This design was run with modified .lib files in place of the original ASAP7 PDK's. Gate delays, capacitances and power were changed (see the excerpt below), so these are not the results of the original ASAP7. The PDK's .lef, .gds and wire RC files are unchanged.

File: config.mk
export PLATFORM = asap7
export DESIGN_NAME = hier_node_sequencer
export DESIGN_NICKNAME = d
export VERILOG_FILES = /design/src/rtl/hier_node_sequencer.sv
export SDC_FILE = /design/constraint.sdc
export NUM_CORES = 1
export LEC_CHECK = 0
export ABC_CLOCK_PERIOD_IN_PS = 280
export BC_NLDM_LIB_FILES = /design/modified/asap7sc7p5t_AO_RVT_FF_nldm_211120.lib /design/modified/asap7sc7p5t_INVBUF_RVT_FF_nldm_220122.lib /design/modified/asap7sc7p5t_OA_RVT_FF_nldm_211120.lib /design/modified/asap7sc7p5t_SIMPLE_RVT_FF_nldm_211120.lib /design/modified/asap7sc7p5t_SEQ_RVT_FF_nldm_220123.lib
export BUFFER_PORTS_ARGS = -buffer_cell BUFx2_ASAP7_75t_R
export CORE_MARGIN = 1
export CORE_UTILIZATION = 35
export CORNER = BC
export CTS_CLUSTER_SIZE = 14
export DETAILED_ROUTE_END_ITERATION = 10
export GPL_TIMING_DRIVEN = 0
export PLACE_DENSITY = 0.6
export SKIP_CTS_REPAIR_TIMING = 1
export SYNTH_ARGS = -nofsm -noshare
export SYNTH_HDL_FRONTEND = slang
export SYNTH_SLANG_ARGS = --single-unit
export TNS_END_PERCENT = 20
File: constraint.sdc
# times in ps, capacitances in fF
create_clock -name clk -period 280 [get_ports clk]
set_input_delay 28 -clock clk [delete_from_list [all_inputs] [get_ports clk]]
set_output_delay 28 -clock clk [all_outputs]
set_load 1 [all_outputs]
File: src/rtl/hier_node_sequencer.sv
// hier_node_sequencer
//   Runs a group of child blocks either one after another (sequential mode)
//   or all together (parallel mode). Each wait on the children can be
//   bounded by a programmable timeout.
//
// Parameters
//   NUM_CHILDREN  number of children controlled (1..32)
//   TO_W          width of the per-wait timeout counter
//   IDX_W         width of a child index
//
// Ports
//   clk            rising-edge clock
//   rst            synchronous active-high reset
//   start_i        one-cycle run request, taken only when idle
//   mode_i         sampled with start_i: 0 = sequential, 1 = parallel
//   timeout_i      wait limit in cycles, sampled with start_i; 0 = no limit
//   child_start_o  registered one-cycle start pulse per child
//   child_done_i   one-cycle completion pulse per child
//   busy_o         high whenever a run is in progress
//   done_o         one-cycle pulse when the run completes
//   error_o        one-cycle pulse when a wait times out
//   err_idx_o      child that timed out; cleared by the next start
module hier_node_sequencer #(
  parameter int NUM_CHILDREN = 5,
  parameter int TO_W         = 8,
  parameter int IDX_W        = (NUM_CHILDREN > 1) ? $clog2(NUM_CHILDREN) : 1
) (
  input  logic                    clk,
  input  logic                    rst,
  input  logic                    start_i,
  input  logic                    mode_i,
  input  logic [TO_W-1:0]         timeout_i,
  output logic [NUM_CHILDREN-1:0] child_start_o,
  input  logic [NUM_CHILDREN-1:0] child_done_i,
  output logic                    busy_o,
  output logic                    done_o,
  output logic                    error_o,
  output logic [IDX_W-1:0]        err_idx_o
);

  typedef enum logic [2:0] {
    S_IDLE,
    S_LAUNCH,
    S_WAIT,
    S_FINISH,
    S_FAIL
  } state_t;

  state_t                  state;
  logic                    mode_q;
  logic [TO_W-1:0]         to_q;
  logic [TO_W-1:0]         cnt_q;
  logic [IDX_W-1:0]        idx_q;
  logic [NUM_CHILDREN-1:0] mask_q;

  logic [NUM_CHILDREN-1:0] idx_onehot;
  logic [NUM_CHILDREN-1:0] accept;
  logic [NUM_CHILDREN-1:0] mask_nx;
  logic                    exit_ok;
  logic                    is_last;
  logic                    timed_out;
  logic [IDX_W-1:0]        first_clr;
  logic                    found;

  // In sequential mode only the launched child may set its mask bit.
  assign idx_onehot = NUM_CHILDREN'(1) << idx_q;
  assign accept     = mode_q ? '1 : idx_onehot;
  assign mask_nx    = mask_q | (child_done_i & accept);

  // Exit uses the mask including this cycle's pulses, so a done that lands on
  // the timeout cycle still wins.
  assign exit_ok   = mode_q ? (&mask_nx) : (|(mask_nx & idx_onehot));
  assign is_last   = (idx_q == IDX_W'(NUM_CHILDREN - 1));
  assign timed_out = (to_q != '0) && (cnt_q == to_q);

  // Lowest child still outstanding, reported on a parallel-mode timeout.
  always_comb begin
    first_clr = '0;
    found     = 1'b0;
    for (int unsigned i = 0; i < NUM_CHILDREN; i++) begin
      if (!found && !mask_nx[i]) begin
        first_clr = IDX_W'(i);
        found     = 1'b1;
      end
    end
  end

  always_ff @(posedge clk) begin
    if (rst) begin
      state         <= S_IDLE;
      mode_q        <= 1'b0;
      to_q          <= '0;
      cnt_q         <= '0;
      idx_q         <= '0;
      mask_q        <= '0;
      child_start_o <= '0;
      err_idx_o     <= '0;
    end else begin
      child_start_o <= '0;
      case (state)
        S_IDLE: begin
          if (start_i) begin
            mode_q        <= mode_i;
            to_q          <= timeout_i;
            idx_q         <= '0;
            mask_q        <= '0;
            err_idx_o     <= '0;
            // Start pulse is loaded on entry so it is visible during LAUNCH.
            child_start_o <= mode_i ? '1 : NUM_CHILDREN'(1);
            state         <= S_LAUNCH;
          end
        end
        S_LAUNCH: begin
          cnt_q <= '0;
          state <= S_WAIT;
        end
        S_WAIT: begin
          mask_q <= mask_nx;
          cnt_q  <= cnt_q + TO_W'(1);
          if (exit_ok) begin
            if (mode_q || is_last) begin
              state <= S_FINISH;
            end else begin
              idx_q         <= idx_q + IDX_W'(1);
              child_start_o <= idx_onehot << 1;
              state         <= S_LAUNCH;
            end
          end else if (timed_out) begin
            err_idx_o <= mode_q ? first_clr : idx_q;
            state     <= S_FAIL;
          end
        end
        S_FINISH: state <= S_IDLE;
        S_FAIL:   state <= S_IDLE;
        default:  state <= S_IDLE;
      endcase
    end
  end

  assign busy_o  = (state != S_IDLE);
  assign done_o  = (state == S_FINISH);
  assign error_o = (state == S_FAIL);

endmodule

File: asap7_excerpts/config.mk
# Excerpt of asap7/config.mk
# The design's config.mk overrides what is set with ?=.
export DONT_USE_CELLS          = *x1p*_ASAP7* *xp*_ASAP7*
export DONT_USE_CELLS          += SDF* ICG*
export IO_PLACER_H             ?= M4
export IO_PLACER_V             ?= M5
export MIN_ROUTING_LAYER       ?= M2
export MIN_CLK_ROUTING_LAYER   ?= M4
export MAX_ROUTING_LAYER       ?= M7
File: asap7_excerpts/tech.lef
# Excerpt of asap7/lef/asap7_tech_1x_201209.lef
LAYER M2
  TYPE ROUTING ;
  DIRECTION HORIZONTAL ;
  WIDTH 0.018 ;
  PITCH 0.045 0.036 ;
END M2
LAYER M3
  TYPE ROUTING ;
  DIRECTION VERTICAL ;
  PITCH 0.036 ;
  WIDTH 0.018 ;
END M3
LAYER M4
  TYPE ROUTING ;
  DIRECTION HORIZONTAL ;
  PITCH 0.048 ;
  WIDTH 0.024 ;
END M4
LAYER M5
  TYPE ROUTING ;
  DIRECTION VERTICAL ;
  PITCH 0.048 ;
  WIDTH 0.024 ;
END M5
LAYER M6
  TYPE ROUTING ;
  DIRECTION HORIZONTAL ;
  PITCH 0.064 ;
  WIDTH 0.032 ;
END M6
LAYER M7
  TYPE ROUTING ;
  DIRECTION VERTICAL ;
  PITCH 0.064 ;
  WIDTH 0.032 ;
  TYPE ROUTING ;
  DIRECTION VERTICAL ;
END M7
# Excerpt of asap7/lef/asap7sc7p5t_28_R_1x_220121a.lef
SITE asap7sc7p5t
  CLASS CORE ;
  SIZE 0.054 BY 0.270 ;
END asap7sc7p5t
File: asap7_excerpts/setRC.tcl
# Excerpt of asap7/setRC.tcl
# kohm/um and fF/um, for estimates until the routed wires are extracted.
set_layer_rc -layer M2 -resistance 4.62311E-02 -capacitance 1.84542E-01
set_layer_rc -layer M3 -resistance 3.63251E-02 -capacitance 1.53955E-01
set_layer_rc -layer M4 -resistance 2.03083E-02 -capacitance 1.89434E-01
set_layer_rc -layer M5 -resistance 1.93005E-02 -capacitance 1.71593E-01
set_layer_rc -layer M6 -resistance 1.18619E-02 -capacitance 1.76146E-01
set_layer_rc -layer M7 -resistance 1.25311E-02 -capacitance 1.47030E-01
set_wire_rc -signal -resistance 3.23151E-02 -capacitance 1.73323E-01
set_wire_rc -clock -resistance 5.13971E-02 -capacitance 1.44549E-01
File: asap7_excerpts/modified/cells.lib
/* modified .lib (not the original values) */
/* Excerpt of the modified library that the flow read. Cells: for some kinds of gate, the type with
   the most total area after synthesis of the first run. It also covers part of the worst setup path
   after synthesis of the first run. Some of that path's arcs have their delay table, with only the
   index points near the path's slews and loads. Where several tables fit an arc's edges, the
   slowest sets its delay; tables that set no delay on this path are left out. The other tables are
   samples, cut to their first index points. All files have the units and conditions of the first.
   Everything else is left out. */
/* /design/modified/asap7sc7p5t_AO_RVT_FF_nldm_211120.lib (modified) */
library (asap7sc7p5t_AO_RVT_FF_nldm_211120) {
  delay_model : table_lookup;
  capacitive_load_unit (1,ff);
  leakage_power_unit : "1pW";
  time_unit : "1ps";
  voltage_unit : "1V";
  nom_voltage : 0.77;
  lu_table_template (delay_template_7x7_x1) {
    variable_1 : input_net_transition;
    variable_2 : total_output_net_capacitance;
  }
  cell (AO21x1_ASAP7_75t_R) {
    area : 0.08748;
    leakage_power () {
      value : 174.692;
    }
    pin (Y) {
      direction : output;
      function : "(A1 * A2) + (B)";
      max_capacitance : 46.08;
    }
    pin (A1) {
      direction : input;
      capacitance : 0.81221;
      rise_capacitance : 0.81221;
      fall_capacitance : 0.801192;
    }
    pin (A2) {
      direction : input;
      capacitance : 0.830767;
      rise_capacitance : 0.830767;
      fall_capacitance : 0.830541;
    }
    pin (B) {
      direction : input;
      capacitance : 0.831147;
      rise_capacitance : 0.821132;
      fall_capacitance : 0.831147;
    }
  }
  cell (AOI21x1_ASAP7_75t_R) {
    area : 0.11664;
    pin (Y) {
      direction : output;
      function : "(!A1 * !B) + (!A2 * !B)";
      max_capacitance : 23.04;
      timing () {
        related_pin : "A1";
        timing_sense : negative_unate;
        timing_type : combinational;
        cell_rise (delay_template_7x7_x1) {
          index_1 ("10, 20");
          index_2 ("0.72, 1.44");
          values ( \
            "10.6396, 13.2909", \
            "12.5679, 15.6939" \
          );
        }
      }
    }
    pin (A1) {
      direction : input;
      capacitance : 1.62412;
      rise_capacitance : 1.6025;
      fall_capacitance : 1.62412;
    }
    pin (A2) {
      direction : input;
      capacitance : 1.4276;
      rise_capacitance : 1.42638;
      fall_capacitance : 1.4276;
    }
    pin (B) {
      direction : input;
      capacitance : 1.62652;
      rise_capacitance : 1.62652;
      fall_capacitance : 1.62326;
    }
  }
}
/* /design/modified/asap7sc7p5t_INVBUF_RVT_FF_nldm_220122.lib (modified) */
library (asap7sc7p5t_INVBUF_RVT_FF_nldm_211120) {
  lu_table_template (delay_template_7x7_x1) {
    variable_1 : input_net_transition;
    variable_2 : total_output_net_capacitance;
  }
  power_lut_template (power_template_7x7_x1) {
    variable_1 : input_transition_time;
    variable_2 : total_output_net_capacitance;
  }
  cell (BUFx2_ASAP7_75t_R) {
    area : 0.0729;
    leakage_power () {
      value : 96.5462;
    }
    pin (Y) {
      direction : output;
      function : "A";
      max_capacitance : 92.16;
      timing () {
        related_pin : "A";
        timing_sense : positive_unate;
        timing_type : combinational;
        cell_rise (delay_template_7x7_x1) {
          index_1 ("5, 10");
          index_2 ("1.44, 2.88, 5.76");
          values ( \
            "14.373, 16.9633, 21.5565", \
            "16.1, 18.6837, 23.2798" \
          );
        }
      }
    }
    pin (A) {
      direction : input;
      capacitance : 0.732843;
      rise_capacitance : 0.732843;
      fall_capacitance : 0.732417;
    }
  }
  cell (INVx1_ASAP7_75t_R) {
    area : 0.04374;
    leakage_power () {
      value : 34.5732;
    }
    pin (Y) {
      direction : output;
      function : "!A";
      max_capacitance : 46.08;
      timing () {
        related_pin : "A";
        timing_sense : negative_unate;
        timing_type : combinational;
        cell_rise (delay_template_7x7_x1) {
          index_1 ("5, 10");
          index_2 ("0.72, 1.44, 2.88");
          values ( \
            "5.61139, 7.74504, 11.9231", \
            "7.20825, 9.56193, 13.7211" \
          );
        }
      }
      internal_power () {
        related_pin : "A";
        rise_power (power_template_7x7_x1) {
          index_1 ("5, 10, 20");
          index_2 ("0.72, 1.44, 2.88");
          values ( \
            "0.238854, 0.245998, 0.251859", \
            "0.229976, 0.234275, 0.238626", \
            "0.233077, 0.234757, 0.236159" \
          );
        }
      }
    }
    pin (A) {
      direction : input;
      capacitance : 0.663205;
      rise_capacitance : 0.663168;
      fall_capacitance : 0.663205;
    }
  }
}
/* /design/modified/asap7sc7p5t_OA_RVT_FF_nldm_211120.lib (modified) */
library (asap7sc7p5t_OA_RVT_FF_nldm_211120) {
  lu_table_template (delay_template_7x7_x1) {
    variable_1 : input_net_transition;
    variable_2 : total_output_net_capacitance;
  }
  power_lut_template (power_template_7x7_x1) {
    variable_1 : input_transition_time;
    variable_2 : total_output_net_capacitance;
  }
  cell (OA211x2_ASAP7_75t_R) {
    area : 0.11664;
    pin (Y) {
      direction : output;
      function : "(A1 * B * C) + (A2 * B * C)";
      max_capacitance : 92.16;
      timing () {
        related_pin : "B";
        timing_sense : positive_unate;
        timing_type : combinational;
        when : "(A1 * A2 * C)";
        cell_fall (delay_template_7x7_x1) {
          index_1 ("20, 40");
          index_2 ("1.44, 2.88, 5.76");
          values ( \
            "44.5148, 48.748, 55.4885", \
            "54.7462, 58.9319, 65.6643" \
          );
        }
      }
    }
    pin (A1) {
      direction : input;
      capacitance : 0.768456;
      rise_capacitance : 0.762027;
      fall_capacitance : 0.768456;
    }
    pin (A2) {
      direction : input;
      capacitance : 0.809995;
      rise_capacitance : 0.809495;
      fall_capacitance : 0.809995;
    }
    pin (B) {
      direction : input;
      capacitance : 0.620564;
      rise_capacitance : 0.620564;
      fall_capacitance : 0.611013;
    }
    pin (C) {
      direction : input;
      capacitance : 0.635111;
      rise_capacitance : 0.635111;
      fall_capacitance : 0.623582;
    }
  }
  cell (OA21x2_ASAP7_75t_R) {
    area : 0.10206;
    leakage_power () {
      value : 246.257;
    }
    pin (Y) {
      direction : output;
      function : "(A1 * B) + (A2 * B)";
      max_capacitance : 92.16;
      internal_power () {
        related_pin : "B";
        when : "(!A1 * A2)";
        rise_power (power_template_7x7_x1) {
          index_1 ("5, 10, 20");
          index_2 ("1.44, 2.88, 5.76");
          values ( \
            "0.400191, 0.418711, 0.439349", \
            "0.389317, 0.406607, 0.428342", \
            "0.380551, 0.392924, 0.400546" \
          );
        }
      }
    }
    pin (A1) {
      direction : input;
      capacitance : 0.878067;
      rise_capacitance : 0.86637;
      fall_capacitance : 0.878067;
    }
    pin (A2) {
      direction : input;
      capacitance : 0.920856;
      rise_capacitance : 0.920856;
      fall_capacitance : 0.920758;
    }
    pin (B) {
      direction : input;
      capacitance : 0.903576;
      rise_capacitance : 0.903576;
      fall_capacitance : 0.893538;
    }
  }
}
/* /design/modified/asap7sc7p5t_SIMPLE_RVT_FF_nldm_211120.lib (modified) */
library (asap7sc7p5t_SIMPLE_RVT_FF_nldm_250407) {
  lu_table_template (delay_template_7x7) {
    variable_1 : input_net_transition;
    variable_2 : total_output_net_capacitance;
  }
  cell (AND3x1_ASAP7_75t_R) {
    area : 0.08748;
    cell_leakage_power : 126.385;
    leakage_power () {
      value : 126.385;
    }
    pin (Y) {
      direction : output;
      function : "(A * B * C)";
      max_capacitance : 46.08;
      timing () {
        related_pin : "A";
        timing_sense : positive_unate;
        timing_type : combinational;
        cell_rise (delay_template_7x7) {
          index_1 ("5, 10, 20");
          index_2 ("0.72, 1.44, 2.88");
          values ( \
            "13.7896, 16.0307, 19.8577", \
            "14.8889, 17.1176, 20.9386", \
            "17.0681, 19.3085, 23.1415" \
          );
        }
      }
    }
    pin (A) {
      direction : input;
      capacitance : 0.888518;
      rise_capacitance : 0.887294;
      fall_capacitance : 0.888518;
    }
    pin (B) {
      direction : input;
      capacitance : 0.832928;
      rise_capacitance : 0.832928;
      fall_capacitance : 0.817735;
    }
    pin (C) {
      direction : input;
      capacitance : 0.877767;
      rise_capacitance : 0.877767;
      fall_capacitance : 0.86153;
    }
  }
  cell (NAND2x1_ASAP7_75t_R) {
    area : 0.08748;
    cell_leakage_power : 81.0553;
    leakage_power () {
      value : 81.0553;
    }
    pin (Y) {
      direction : output;
      function : "(!A) + (!B)";
      max_capacitance : 46.08;
    }
    pin (A) {
      direction : input;
      capacitance : 1.1653;
      rise_capacitance : 1.1653;
      fall_capacitance : 1.12893;
    }
    pin (B) {
      direction : input;
      capacitance : 1.16699;
      rise_capacitance : 1.16526;
      fall_capacitance : 1.16699;
    }
  }
  cell (NAND2x2_ASAP7_75t_R) {
    area : 0.1458;
    pin (Y) {
      direction : output;
      function : "(!A) + (!B)";
      max_capacitance : 92.16;
      timing () {
        related_pin : "A";
        timing_sense : negative_unate;
        timing_type : combinational;
        cell_rise (delay_template_7x7) {
          index_1 ("40, 80, 160");
          index_2 ("2.88, 5.76");
          values ( \
            "29.2533, 37.2965", \
            "39.8247, 50.3982", \
            "55.6917, 69.5918" \
          );
        }
      }
    }
    pin (A) {
      direction : input;
      capacitance : 2.26702;
      rise_capacitance : 2.26702;
      fall_capacitance : 2.19909;
    }
    pin (B) {
      direction : input;
      capacitance : 2.3995;
      rise_capacitance : 2.39539;
      fall_capacitance : 2.3995;
    }
  }
  cell (NOR2x1_ASAP7_75t_R) {
    area : 0.08748;
    cell_leakage_power : 99.0855;
    leakage_power () {
      value : 99.0855;
    }
    pin (Y) {
      direction : output;
      function : "(!A * !B)";
      max_capacitance : 46.08;
      timing () {
        related_pin : "B";
        timing_sense : negative_unate;
        timing_type : combinational;
        cell_fall (delay_template_7x7) {
          index_1 ("40, 80");
          index_2 ("1.44, 2.88, 5.76");
          values ( \
            "19.1623, 26.4098, 37.6914", \
            "24.606, 34.1334, 49.0796" \
          );
        }
      }
    }
    pin (A) {
      direction : input;
      capacitance : 1.04586;
      rise_capacitance : 1.01064;
      fall_capacitance : 1.04586;
    }
    pin (B) {
      direction : input;
      capacitance : 1.06002;
      rise_capacitance : 1.06002;
      fall_capacitance : 1.05814;
    }
  }
  cell (OR3x1_ASAP7_75t_R) {
    area : 0.08748;
    cell_leakage_power : 144.157;
    leakage_power () {
      value : 144.157;
    }
    pin (Y) {
      direction : output;
      function : "(A) + (B) + (C)";
      max_capacitance : 46.08;
      timing () {
        related_pin : "A";
        timing_sense : positive_unate;
        timing_type : combinational;
        cell_rise (delay_template_7x7) {
          index_1 ("5, 10, 20");
          index_2 ("0.72, 1.44");
          values ( \
            "8.88712, 10.7388", \
            "10.1391, 11.9931", \
            "11.8491, 13.7299" \
          );
        }
      }
    }
    pin (A) {
      direction : input;
      capacitance : 0.882488;
      rise_capacitance : 0.882488;
      fall_capacitance : 0.88083;
    }
    pin (B) {
      direction : input;
      capacitance : 0.827802;
      rise_capacitance : 0.811971;
      fall_capacitance : 0.827802;
    }
    pin (C) {
      direction : input;
      capacitance : 0.872462;
      rise_capacitance : 0.85477;
      fall_capacitance : 0.872462;
    }
  }
  cell (XOR2x2_ASAP7_75t_R) {
    area : 0.16038;
    cell_leakage_power : 276.01;
    leakage_power () {
      value : 276.01;
    }
    pin (Y) {
      direction : output;
      function : "(A * !B) + (!A * B)";
      max_capacitance : 92.16;
      timing () {
        related_pin : "A";
        timing_sense : non_unate;
        timing_type : combinational;
        cell_rise (delay_template_7x7) {
          index_1 ("5, 10, 20");
          index_2 ("1.44, 2.88");
          values ( \
            "31.6857, 35.2319", \
            "33.6984, 37.2503", \
            "37.1988, 40.7537" \
          );
        }
      }
    }
    pin (A) {
      direction : input;
      capacitance : 1.35432;
      rise_capacitance : 1.24946;
      fall_capacitance : 1.35432;
    }
    pin (B) {
      direction : input;
      capacitance : 1.47117;
      rise_capacitance : 1.47117;
      fall_capacitance : 1.46227;
    }
  }
}
/* /design/modified/asap7sc7p5t_SEQ_RVT_FF_nldm_220123.lib (modified) */
library (asap7sc7p5t_SEQ_RVT_FF_nldm_220123) {
  lu_table_template (delay_template_7x7) {
    variable_1 : input_net_transition;
    variable_2 : total_output_net_capacitance;
  }
  power_lut_template (passive_power_template_7x1) {
    variable_1 : input_transition_time;
  }
  cell (DFFHQNx1_ASAP7_75t_R) {
    area : 0.2916;
    leakage_power () {
      value : 215.498;
    }
    pin (QN) {
      direction : output;
      function : "IQN";
      max_capacitance : 46.08;
      timing () {
        related_pin : "CLK";
        timing_sense : non_unate;
        timing_type : rising_edge;
        cell_fall (delay_template_7x7) {
          index_1 ("5, 10, 20");
          index_2 ("1.44, 2.88, 5.76");
          values ( \
            "58.694, 68.1674, 82.6978", \
            "61.2, 70.6758, 85.2046", \
            "65.6543, 75.12, 89.6536" \
          );
        }
      }
    }
    pin (CLK) {
      direction : input;
      capacitance : 0.485469;
      rise_capacitance : 0.481228;
      fall_capacitance : 0.485469;
      internal_power () {
        when : "(!D * !QN)";
        fall_power (passive_power_template_7x1) {
          index_1 ("5, 10, 20");
          values ( \
            "0.883225, 0.876096, 0.86975" \
          );
        }
      }
    }
    pin (D) {
      direction : input;
      capacitance : 0.577855;
      rise_capacitance : 0.577855;
      fall_capacitance : 0.575908;
    }
    ff (IQN,IQNN) {
      clocked_on : "CLK";
      next_state : "!D";
    }
  }
}
The following results are with the modified .lib, not the original.
Use of the excerpt's cells after synthesis of the first run
Cells by type
  DFFHQNx1: count 36, total area 10.498 um2
  OA21x2: count 19, total area 1.939 um2
  INVx1: count 34, total area 1.487 um2
  AO21x1: count 16, total area 1.400 um2
  AND3x1: count 14, total area 1.225 um2
  OA211x2: count 10, total area 1.166 um2
  NAND2x1: count 13, total area 1.137 um2
  XOR2x2: count 7, total area 1.123 um2
  AOI21x1: count 7, total area 0.816 um2
  OR3x1: count 9, total area 0.787 um2
  NOR2x1: count 7, total area 0.612 um2
  BUFx2: count 8, total area 0.583 um2
  NAND2x2: count 3, total area 0.437 um2
  other types (18): count 61, total area 6.867 um2
  total: count 244, total area 30.079 um2

Worst setup path after synthesis of the first run, arc by arc
OpenSTA, ideal clock, no wires.
Launch
  kind: register to register
  clock arrival at the launching flip-flop: 0.0 ps
Arc by arc
  DFFHQNx1: timing arc CLK -> QN, edges rise -> fall, input slew 0.0 ps, output load 5.53 fF, cell delay 79.0 ps
  NAND2x2: timing arc A -> Y, edges fall -> rise, input slew 60.9 ps, output load 4.43 fF, cell delay 39.8 ps
  NOR2x1: timing arc B -> Y, edges rise -> fall, input slew 45.0 ps, output load 3.82 fF, cell delay 31.2 ps
  OA211x2: timing arc B -> Y, edges fall -> fall, input slew 37.8 ps, output load 1.69 fF, cell delay 54.4 ps
  AO21x2: timing arc A2 -> Y, edges fall -> fall, input slew 17.5 ps, output load 4.31 fF, cell delay 32.8 ps
  AOI21x1: timing arc A1 -> Y, edges fall -> rise, input slew 20.0 ps, output load 0.92 fF, cell delay 13.4 ps
  OA21x2: timing arc A2 -> Y, edges rise -> rise, input slew 17.3 ps, output load 0.58 fF, cell delay 25.1 ps
At the end point
  arrival time: 275.7 ps
  data required time: 254.7 ps
  slack: -21.0 ps

The following results are with the modified .lib, not the original.
==> results.txt, run 1 <==
----------------------------------------------------
[Critical path]
  Worst setup path start ... idx_q[1]
  Arrival time of data at the critical path endpoint ... about 340 ps
  CP endpoint kind ... flip-flop
  Kind of launch point of the worst setup path ... flip-flop
  Slowest Stage Delay on Critical Path ... 78 ps
  Crit Reg-Reg Endpoint ... err_idx_o[1]
  Worst Path Buf+Inv ... 1
  Depth of the critical timing path with buffers and inverters included ... 8
  Category of the most critical setup path ... flip-flop to flip-flop
  Cell chain of the critical path ... BUFx6f > NAND2x2 > OAI21x1 > OA21x2 > OR5x2 > AO21x2 > NAND2x2 > AO21x2
  Critical path fanouts, max ... 6
  Kind of cell adding the most delay to the critical path ... compound AO/OA/AOI/OAI gates
  Highest-delay cell along the critical path ... DFFHQNx1
  Reg2reg setup slack ... -29 ps
  CP Capture Point ... err_idx_o[1]
  Count of cells along the worst register-to-register path ... 8
  Worst reg2reg startpoint ... idx_q[1]
  Worst path required time ... 314 ps

[Synthesis]
  Main area contributors after synthesis ... DFFHQNx1, OA21x2, INVx1
  Synth Instances ... 244
  Most common library cells after synthesis ... DFFHQNx1, INVx1, OA21x2
  Post-Syn Nets ... 261
  Library cells used by synthesis ... 31
  Flops & latches, synth ... 36
  Dominant register cell in the synthesized netlist ... DFFHQNx1
  Cell area after synthesis ... 30.08 um^2
  Register area share after synthesis ... 34.90%
  Yosys top cell by area ... DFFHQNx1
  Average cell area after synthesis ... about 0.12 um^2
  Area fraction of the dominant cell type after synthesis ... 34.90%
  Synth warnings ... 1
  Leading cell type by number of instances after synthesis ... DFFHQNx1
  Share of synthesized flip-flops with an asynchronous set or reset ... 0%

[Clocking]
  CTS H-tree lvls ... 2
  Clock network latency to the later pin of the worst-skew pair ... 45 ps
  Clock-pin slew reported for the worst setup and hold paths after clock tree synthesis ... approximately 29 ps
  Number of sinks driven by the clock tree ... 36
  Num CTS Buffers ... 5
  Clock tree from TritonCTS ... built
  Maximum buffer depth of the clock tree ... 2
  Cell at the root of the clock tree ... BUFx2

[GRT]
  Remaining Overflow, GRT ... 0
  First-pass GRT wire length ... 922 um
  Number of global-route vias before repair ... roughly 2000
  Maximum number of pins on one net before global-route repair ... 12
  Tot GR Track Use ... 5.742%

[Die]
  Starting utilization of the core area ... about 35%
  Number of I/O pins ... 28
  Y dimension of the die ... 11.27 um
  Area of the die ... 127.0 um^2
  Core ar. ... around 85 um^2
  Number of standard-cell rows in the floorplan ... 34
  Width of the die ... 11.27 um

[Cells and area]
  Nets ... 303
  Number of antenna cells inserted ... 0
  Layout Cell Area excl Fill ... 35.55 um^2
  Final non-filler cell total ... 355
  Share of layout cells above drive strength 1 ... 45.30%
  Area delta synth->final ... 18.18%
  Layout Utilization ... 41.93%

[STA]
  Max Clock Freq ... 3234 MHz
  Final Hold Viols ... 0
  Worst-case clock skew ... 4.042 ps
  Time the worst path needs with I/O delays and setup ... 309.2 ps
  Max Transition Viols Final ... 0
  Final setup vio count ... 8
  Unrepaired setup endpoints after global routing ... true
  Final worst hold slack ... 1.701 ps
  Final clock period utilization by the worst path ... 110.4%
  Normalized max-slew margin ... 78.46%
  Slack of the critical path ... -29.17 ps
  Worst-Margin Slew ... 68.92 ps

[Detailed routing]
  Overall routed net length ... between 500 and 600 um
  DR WL/cell ... 1.628 um
  Post-route DRC violation count ... 0
  Vias per std cell ... 6.270
  Routed via count ... 2226
  Detailed router's first-iteration violation count ... 17
  Post-route antenna net violation count ... 0
  Drt pass-1 iters ... 3

[Power and ir drop]
  Overall power ... 0.5368 mW
  Highest ir drop seen on vdd ... ~0.0031 V
  Leakage ... 38.75 nW
  Power density relative to cell area ... 15100 nW/um^2

[Run]
  Number of violations of the max-capacitance limit ... 0

[Worst hold path]
  Classification of the worst-slack hold path ... input port to flip-flop
  Launch instance of the worst min-delay path ... rst

[Status]
  Result of the run ... finished, violations left
  Failing checks ... setup timing

[Place]
  # port buffers ... 26
  Placed Instances ... between 300 and 400
  DP Area ... 34.06 um^2
  Final weighted congestion in routability-driven placement ... 0.5257
  Placed wire-length estimate after detailed placement ... 432.2 um

----------------------------------------------------
==> power by group <==
part           switching, mW  total, mW  internal [mW]
clock network         0.0635      0.140         0.0764
logic                 0.0615      0.140         0.0783
registers            0.00917      0.257          0.248
total                  0.134      0.537          0.403
==> per-layer routing <==
metal	routed length [um]	up-vias	track usage, %
M1	-	919	-
M2	249	1189	13.71
M3	260	103	10.65
M4	51	15	1.840
M5	16	0	1.910
M6	0	0	0
M7	0	-	0
==> worst register-to-register path, stage by stage (launching register included) <==
cell and delay, ps:
DFFHQNx1 78, BUFx6f 25, NAND2x2 17, OAI21x1 21, OA21x2 30, OR5x2 38
AO21x2 39, NAND2x2 25, AO21x2 26
==> final cells by class <==
| class | instances | area [um^2] |
|---|---|---|
| sequential | 36 | 10.54 |
| clock inverter | 1 | 0.04374 |
| timing repair buffer | 35 | 2.654 |
| buffer | 13 | 1.254 |
| multi-input combinational | 161 | 16.97 |
| tap | 68 | 1.983 |
| clock buffer | 7 | 0.5978 |
| inverter | 34 | 1.502 |
| fill | 431 | 49.22 |
==> cell usage in the layout, fill, tap and decap left out, types with 9 or more instances in the layout <==
cell type / netlist / routed
AND4x1: 10 / 10
INVx1: 34 / 34
OR3x1: 9 / 9
AND2x2: 13 / 13
AND3x1: 14 / 13
OA21x2: 19 / 19
BUFx2: 8 / 41
DFFHQNx1: 36 / 33
OA211x2: 10 / 10
NAND2x1: 13 / 12
AO21x1: 16 / 16
==> sequential cells by signal, indices dropped and copies added, names as in the netlist <==
signal / cells
idx_q: 3
err_idx_o: 3
mode_q: 1
state: 3
child_start_o: 5
mask_q: 5
cnt_q: 8
to_q: 8
==> cells by family (layout without fill, tap and decap cells) <==
family | count (synthesis) | after routing | synth area share [%]
compound gates | 71 | 71 | 26.37
xor+xnor | 7 | 7 | 3.732
buf+inv | 47 | 90 | 9.113
flops | 36 | 36 | 34.90
simple gates | 83 | 83 | 25.88
==> stage by stage <==
step / TNS (ps) / worst slack [ps]
after detailed placement: -160.6 / -29.21
after global placement: -159.2 / -28.74
after global routing: -184.7 / -33.04
final: -146.6 / -29.17
after CTS: -150.7 / -27.99
after floorplan: -47.91 / -10.83
==> worst min-delay path by stage <==
stage | cells past startpoint | to
after global routing | 2 | cnt_q[5]
after floorplan | 1 | child_start_o[0]
after global placement | 2 | child_start_o[0]
after detailed placement | 2 | child_start_o[0]
after CTS | 2 | child_start_o[0]
final | 2 | cnt_q[5]
Note: power is estimated with default switching activity, not from simulation.
==> inputs of run 2 (changes only) <==
--- a/config.mk
+++ b/config.mk
@@ -14,6 +14,7 @@
 export CTS_CLUSTER_SIZE = 14
 export DETAILED_ROUTE_END_ITERATION = 10
 export GPL_TIMING_DRIVEN = 0
+export MAX_ROUTING_LAYER = M5
 export PLACE_DENSITY = 0.6
 export SKIP_CTS_REPAIR_TIMING = 1
 export SYNTH_ARGS = -nofsm -noshare
The following results are with the modified .lib, not the original.
==> results.txt, run 2 (synthesis results as in run 1) <==
----------------------------------------------------
[Status]
  Result of the run ... finished, violations left
  Failing checks ... setup timing

[GRT]
  Remaining Overflow, GRT ... 0 (unchanged)
  Maximum number of pins on one net before global-route repair ... 12 (unchanged)
  Tot GR Track Use ... 7.467% (+1.7 points)
  First-pass GRT wire length ... 923 um (+0.11%)
  Number of global-route vias before repair ... 2024 (-0.099%)

[Critical path]
  Slowest Stage Delay on Critical Path ... 78 ps (about the same)
  Cell chain of the critical path ... BUFx6f > NAND2x2 > OAI21x1 > OA21x2 > OR5x2 > AO21x2 > NAND2x2 > AO21x2
  Critical path fanouts, max ... 6 (unchanged)
  Highest-delay cell along the critical path ... DFFHQNx1
  Kind of launch point of the worst setup path ... flip-flop
  Category of the most critical setup path ... flip-flop to flip-flop
  Arrival time of data at the critical path endpoint ... 343 ps (about the same)
  CP endpoint kind ... flip-flop
  Worst path required time ... 314 ps (about the same)

[STA]
  Unrepaired setup endpoints after global routing ... true
  Final clock period utilization by the worst path ... 110.5% (about the same)
  Normalized max-slew margin ... 78.32% (-0.14 points)
  Max Transition Viols Final ... 0 (unchanged)
  Worst-case clock skew ... 4.614 ps (+0.5723 ps)
  Final setup vio count ... 8 (unchanged)
  Time the worst path needs with I/O delays and setup ... 309.3 ps (+0.1174 ps)
  Final Hold Viols ... 0 (unchanged)
  Worst-Margin Slew ... 69.36 ps (+0.4425 ps)
  Slack of the critical path ... -29.29 ps (-0.1174 ps)
  Max Clock Freq ... 3233 MHz (about the same)
  Final worst hold slack ... 1.932 ps (+0.2304 ps)

[Power and ir drop]
  Leakage ... 38.75 nW (unchanged)
  Power density relative to cell area ... 15100 nW/um^2 (about the same)
  Overall power ... 0.5366 mW (about the same)
  Highest ir drop seen on vdd ... 0.003084 V (-0.36%)

[Cells and area]
  Most used cells in the layout excluding fill and tap cells ... BUFx2, INVx1, DFFHQNx1
  Nets ... 303 (unchanged)
  Number of antenna cells inserted ... 0 (unchanged)
  Leading registers by flop count ... cnt_q x8, to_q x8
  Final non-filler cell total ... 355 (unchanged)
  Share of layout cells above drive strength 1 ... 45.30% (unchanged)
  Area delta synth->final ... 18.18% (unchanged)
  Leading cell type in the layout, fill and taps excluded ... BUFx2

[Worst hold path]
  Classification of the worst-slack hold path ... input port to flip-flop

[Clocking]
  Number of sinks driven by the clock tree ... 36 (unchanged)
  Cell at the root of the clock tree ... BUFx2
  CTS H-tree lvls ... 2 (unchanged)
  Maximum buffer depth of the clock tree ... 2 (unchanged)
  Clock network latency to the later pin of the worst-skew pair ... 46 ps (about the same)
  Clock-pin slew reported for the worst setup and hold paths after clock tree synthesis ... 29 ps (about the same)
  Num CTS Buffers ... 5 (unchanged)
  Clock tree from TritonCTS ... built

[Place]
  Placed Instances ... 338 (unchanged)
  Placed wire-length estimate after detailed placement ... 432.2 um (unchanged)
  Final weighted congestion in routability-driven placement ... 0.5701 (+8.4%)
  # port buffers ... 26 (unchanged)

[Die]
  Y dimension of the die ... 11.27 um (unchanged)
  Number of I/O pins ... 28 (unchanged)
  Core ar. ... 84.77 um^2 (unchanged)
  Area of the die ... 127.0 um^2 (unchanged)
  Width of the die ... 11.27 um (unchanged)
  Number of standard-cell rows in the floorplan ... 34 (unchanged)
  Starting utilization of the core area ... 35.48% (unchanged)

[Detailed routing]
  Vias per std cell ... 6.208 (-0.99%)
  Post-route antenna net violation count ... 0 (unchanged)
  Post-route DRC violation count ... 0 (unchanged)
  Drt pass-1 iters ... 3 (unchanged)
  Detailed router's first-iteration violation count ... 11 (-6)
  DR WL/cell ... 1.625 um (-0.17%)
  Routed via count ... 2204 (-0.99%)
  Overall routed net length ... 577 um (-0.17%)

[Run]
  Number of violations of the max-capacitance limit ... 0 (unchanged)

----------------------------------------------------
run 2: cell counts in the layout (fill, tap and decap cells not counted):
No cell type changed its count.
run 2: layout make-up:
class | count | area, um^2
clock inverter | 1 | 0.04374
sequential | 36 | 10.54
clock buffer | 7 | 0.5978
inverter | 34 | 1.502
fill | 431 | 49.22
timing repair buffer | 35 | 2.654
tap | 68 | 1.983
buffer | 13 | 1.254
multi-input combinational | 161 | 16.97
run 2: metal layers:
metal / GRT usage (%) / wire [um] / vias to the layer above
M6: - / 0 / 0
M5: 1.977 / 17 / 0
M3: 10.48 / 256 / 77
M2: 14.27 / 264 / 1193
M4: 1.356 / 38 / 15
M1: - / - / 919
M7: - / 0 / -
run 2: through the flow:
| step | utilization (%) | setup slack, ps | cell area [um^2] | TNS, ps |
|---|---|---|---|---|
| after floorplan | - | -10.83 | 30.18 | -47.91 |
| after global placement | 40.18 | -28.84 | 34.06 | -160.0 |
| after detailed placement | 40.18 | -29.30 | 34.06 | -161.3 |
| after CTS | 40.94 | -28.09 | 34.70 | -151.2 |
| after global routing | 41.93 | -33.31 | 35.55 | -185.8 |
| final | 41.93 | -29.29 | 35.55 | -148.2 |
run 2: final timing paths:
check	startpoint	end	slack [ps]	cells after the start
worst min register to register	mask_q[0]	mask_q[0]	75	2
worst max register to register	idx_q[1]	err_idx_o[1]	-29	8
worst min-delay path	rst	cnt_q[5]	2	2
worst max-delay path	idx_q[1]	err_idx_o[1]	-29	8
run 2: power by group:
group / leakage [nW] / total (mW) / switching (mW) / internal [mW]
logic: 29.7 / 0.140 / 0.0617 / 0.0783
clock network: 0.476 / 0.139 / 0.0630 / 0.0764
registers: 8.62 / 0.257 / 0.00917 / 0.248
total: 38.7 / 0.537 / 0.134 / 0.403
run 2: worst max-delay path, delay by kind of cell, from the launching register on:
kind | cells | cell delay (ps)
flops | 1 | 78
buf+inv | 1 | 25
compound gates | 4 | 113
simple gates | 3 | 77
==> inputs of run 3 (changes only) <==
--- a/config.mk
+++ b/config.mk
@@ -13,7 +13,6 @@
 export CORNER = BC
 export CTS_CLUSTER_SIZE = 14
 export DETAILED_ROUTE_END_ITERATION = 10
-export GPL_TIMING_DRIVEN = 0
 export MAX_ROUTING_LAYER = M5
 export PLACE_DENSITY = 0.6
 export SKIP_CTS_REPAIR_TIMING = 1
The following results are with the modified .lib, not the original.
==> results.txt, run 3 (synthesis results as in run 1) <==
----------------------------------------------------
[GRT]
  First-pass GRT wire length ... 979 um (+6.1%)
  Tot GR Track Use ... 7.758% (+0.29 points)
  Remaining Overflow, GRT ... 0 (unchanged)
  Number of global-route vias before repair ... 2212 (+9.3%)
  Maximum number of pins on one net before global-route repair ... 24 (+12)

[Critical path]
  CP endpoint kind ... flip-flop
  Kind of launch point of the worst setup path ... flip-flop
  Critical path fanouts, max ... 6 (unchanged)
  Arrival time of data at the critical path endpoint ... 327 ps (-16 ps)
  Category of the most critical setup path ... flip-flop to flip-flop
  Worst path required time ... 314 ps (about the same)

[Detailed routing]
  Post-route antenna net violation count ... 0 (unchanged)
  M4 Routed Length ... 37 um (-2.6%)
  Routed via count ... 2241 (+1.7%)
  Detailed-routing wirelength on M2 ... 269 um (+1.9%)
  Vias per std cell ... 5.866 (-5.5%)
  Wire length on M3 ... 265 um (+3.5%)
  Overall routed net length ... 587 um (+1.7%)
  Post-route DRC violation count ... 0 (unchanged)
  Drt pass-1 iters ... 4 (+1)
  Detailed router's first-iteration violation count ... 14 (+3)
  DR WL/cell ... 1.537 um (-5.5%)

[Cells and area]
  Share of layout cells above drive strength 1 ... 49.68% (+4.4 points)
  Nets ... 330 (+8.9%)
  Leading cell type in the layout, fill and taps excluded ... BUFx3
  Area delta synth->final ... 25.88%
  Layout fillers ... 468 (+8.6%)
  Number of antenna cells inserted ... 0 (unchanged)
  Final non-filler cell total ... 382 (+7.6%)
  Leading registers by flop count ... cnt_q x8, to_q x8
  Layout Utilization ... 44.67% (+2.7 points)
  Most used cells in the layout excluding fill and tap cells ... BUFx3, INVx1, BUFx2

[Clocking]
  Clock tree from TritonCTS ... built
  Clock-pin slew reported for the worst setup and hold paths after clock tree synthesis ... 29 ps (about the same)
  Clock network latency to the later pin of the worst-skew pair ... 45 ps (about the same)
  CTS H-tree lvls ... 2 (unchanged)
  Num CTS Buffers ... 5 (unchanged)
  Maximum buffer depth of the clock tree ... 2 (unchanged)
  Number of sinks driven by the clock tree ... 36 (unchanged)
  Cell at the root of the clock tree ... BUFx2

[Die]
  Width of the die ... 11.27 um (unchanged)
  Area of the die ... 127.0 um^2 (unchanged)
  Core ar. ... 84.77 um^2 (unchanged)
  Number of I/O pins ... 28 (unchanged)
  Number of standard-cell rows in the floorplan ... 34 (unchanged)
  Y dimension of the die ... 11.27 um (unchanged)
  Starting utilization of the core area ... 35.48% (unchanged)

[STA]
  Worst-case clock skew ... 4.107 ps (-0.5075 ps)
  Unrepaired setup endpoints after global routing ... true
  Final worst hold slack ... 4.157 ps (+2.225 ps)
  Max Clock Freq ... 3407 MHz (+5.4%)
  Max Transition Viols Final ... 0 (unchanged)
  Normalized max-slew margin ... 58.47% (-20 points)
  Final setup vio count ... 7 (-1)
  Time the worst path needs with I/O delays and setup ... 293.5 ps (-15.81 ps)
  Final clock period utilization by the worst path ... 104.8% (-5.6 points)
  Worst-Margin Slew ... 132.9 ps (+63.54 ps)
  Slack of the critical path ... -13.48 ps (+15.81 ps)
  Final Hold Viols ... 0 (unchanged)

[Worst hold path]
  Classification of the worst-slack hold path ... input port to flip-flop

[Power and ir drop]
  Power density relative to cell area ... 14300 nW/um^2 (-5.3%)
  Relative contribution of combinational cells to total power ... 29.5% (+3.4 points)
  Clock group share of total power ... 23.2% (-2.8 points)
  Highest ir drop seen on vdd ... 0.003183 V (+3.2%)
  Fraction of power spent switching nets ... 25.83% (+0.88 points)
  Leakage ... 42.27 nW (+9.1%)
  Internal power contribution ... 0.4014 mW (-0.30%)
  Net switching power figure ... 0.1398 mW (+4.4%)
  Register share of total power ... 47.3% (-0.6 points)

[Status]
  Failing checks ... setup timing
  Result of the run ... finished, violations left

[Place]
  Placed wire-length estimate after detailed placement ... 449.3 um (+4.0%)
  Final weighted congestion in routability-driven placement ... 0.5892 (+3.4%)
  # port buffers ... 27 (+3.8%)
  Placed Instances ... 370 (+9.5%)

[Run]
  Number of violations of the max-capacitance limit ... 0 (unchanged)

----------------------------------------------------
-- run 3: path summary, 6_finish.rpt --
kind                 from      endpoint  slack, ps  cells past startpoint
max reg2reg      idx_q[1]  err_idx_o[1]        -13                      8
max              idx_q[1]  err_idx_o[1]        -13                      8
min          timeout_i[2]       to_q[2]          4                      2
min reg2reg     mask_q[0]     mask_q[0]         74                      2
-- run 3: routing by layer --
layer | up-vias | part of all wire, % | global-route usage, %
M1 | 973 | - | -
M2 | 1173 | 46 | 14.34
M3 | 78 | 45 | 11.39
M4 | 17 | 6.3 | 1.582
M5 | 0 | 2.6 | 1.743
M6 | 0 | 0 | -
M7 | - | 0 | -
-- run 3: worst max-delay path, stage by stage (launching register included) --
cell and delay (ps):
DFFHQNx1 73, BUFx3 26, BUFx4f 20, AND3x1 15, OA21x2 20, OR5x2 42
AO21x2 38, NAND2x2 23, AO21x2 23
-- run 3: final cells by class --
cell class / instances / area, um^2 / share of cell area (%)
multi-input cells: 161 / 16.96 / 44.78
flip-flops and latches: 36 / 10.56 / 27.88
repair buffers: 75 / 6.284 / 16.60
well taps: 68 / 1.983 / 5.237
inverters: 34 / 1.487 / 3.928
clock buffers: 6 / 0.4811 / 1.271
clock inverters: 2 / 0.1166 / 0.3080
-- run 3: stage by stage --
stage / worst slack (ps) / setup TNS (ps) / power [mW] / instance area (um^2)
after global placement: -23.41 / -127.2 / 0.4231 / 36.79
after global routing: -22.56 / -110.1 / 0.5541 / 37.86
after CTS: -25.64 / -126.2 / 0.5417 / 37.38
final: -13.48 / -49.35 / 0.5413 / 37.86
after floorplan: -10.83 / -47.91 / 0.3803 / 30.18
after detailed placement: -25.66 / -140.5 / 0.4235 / 36.79
-- run 3: power by group through the flow --
| stage | registers (mW) | logic (mW) | clock network [mW] |
|---|---|---|---|
| after global placement | 0.265 | 0.158 | 0 |
| after detailed placement | 0.265 | 0.158 | 0 |
| after floorplan | 0.266 | 0.115 | 0 |
| final | 0.256 | 0.160 | 0.126 |
| after global routing | 0.257 | 0.165 | 0.132 |
| after CTS | 0.256 | 0.158 | 0.127 |
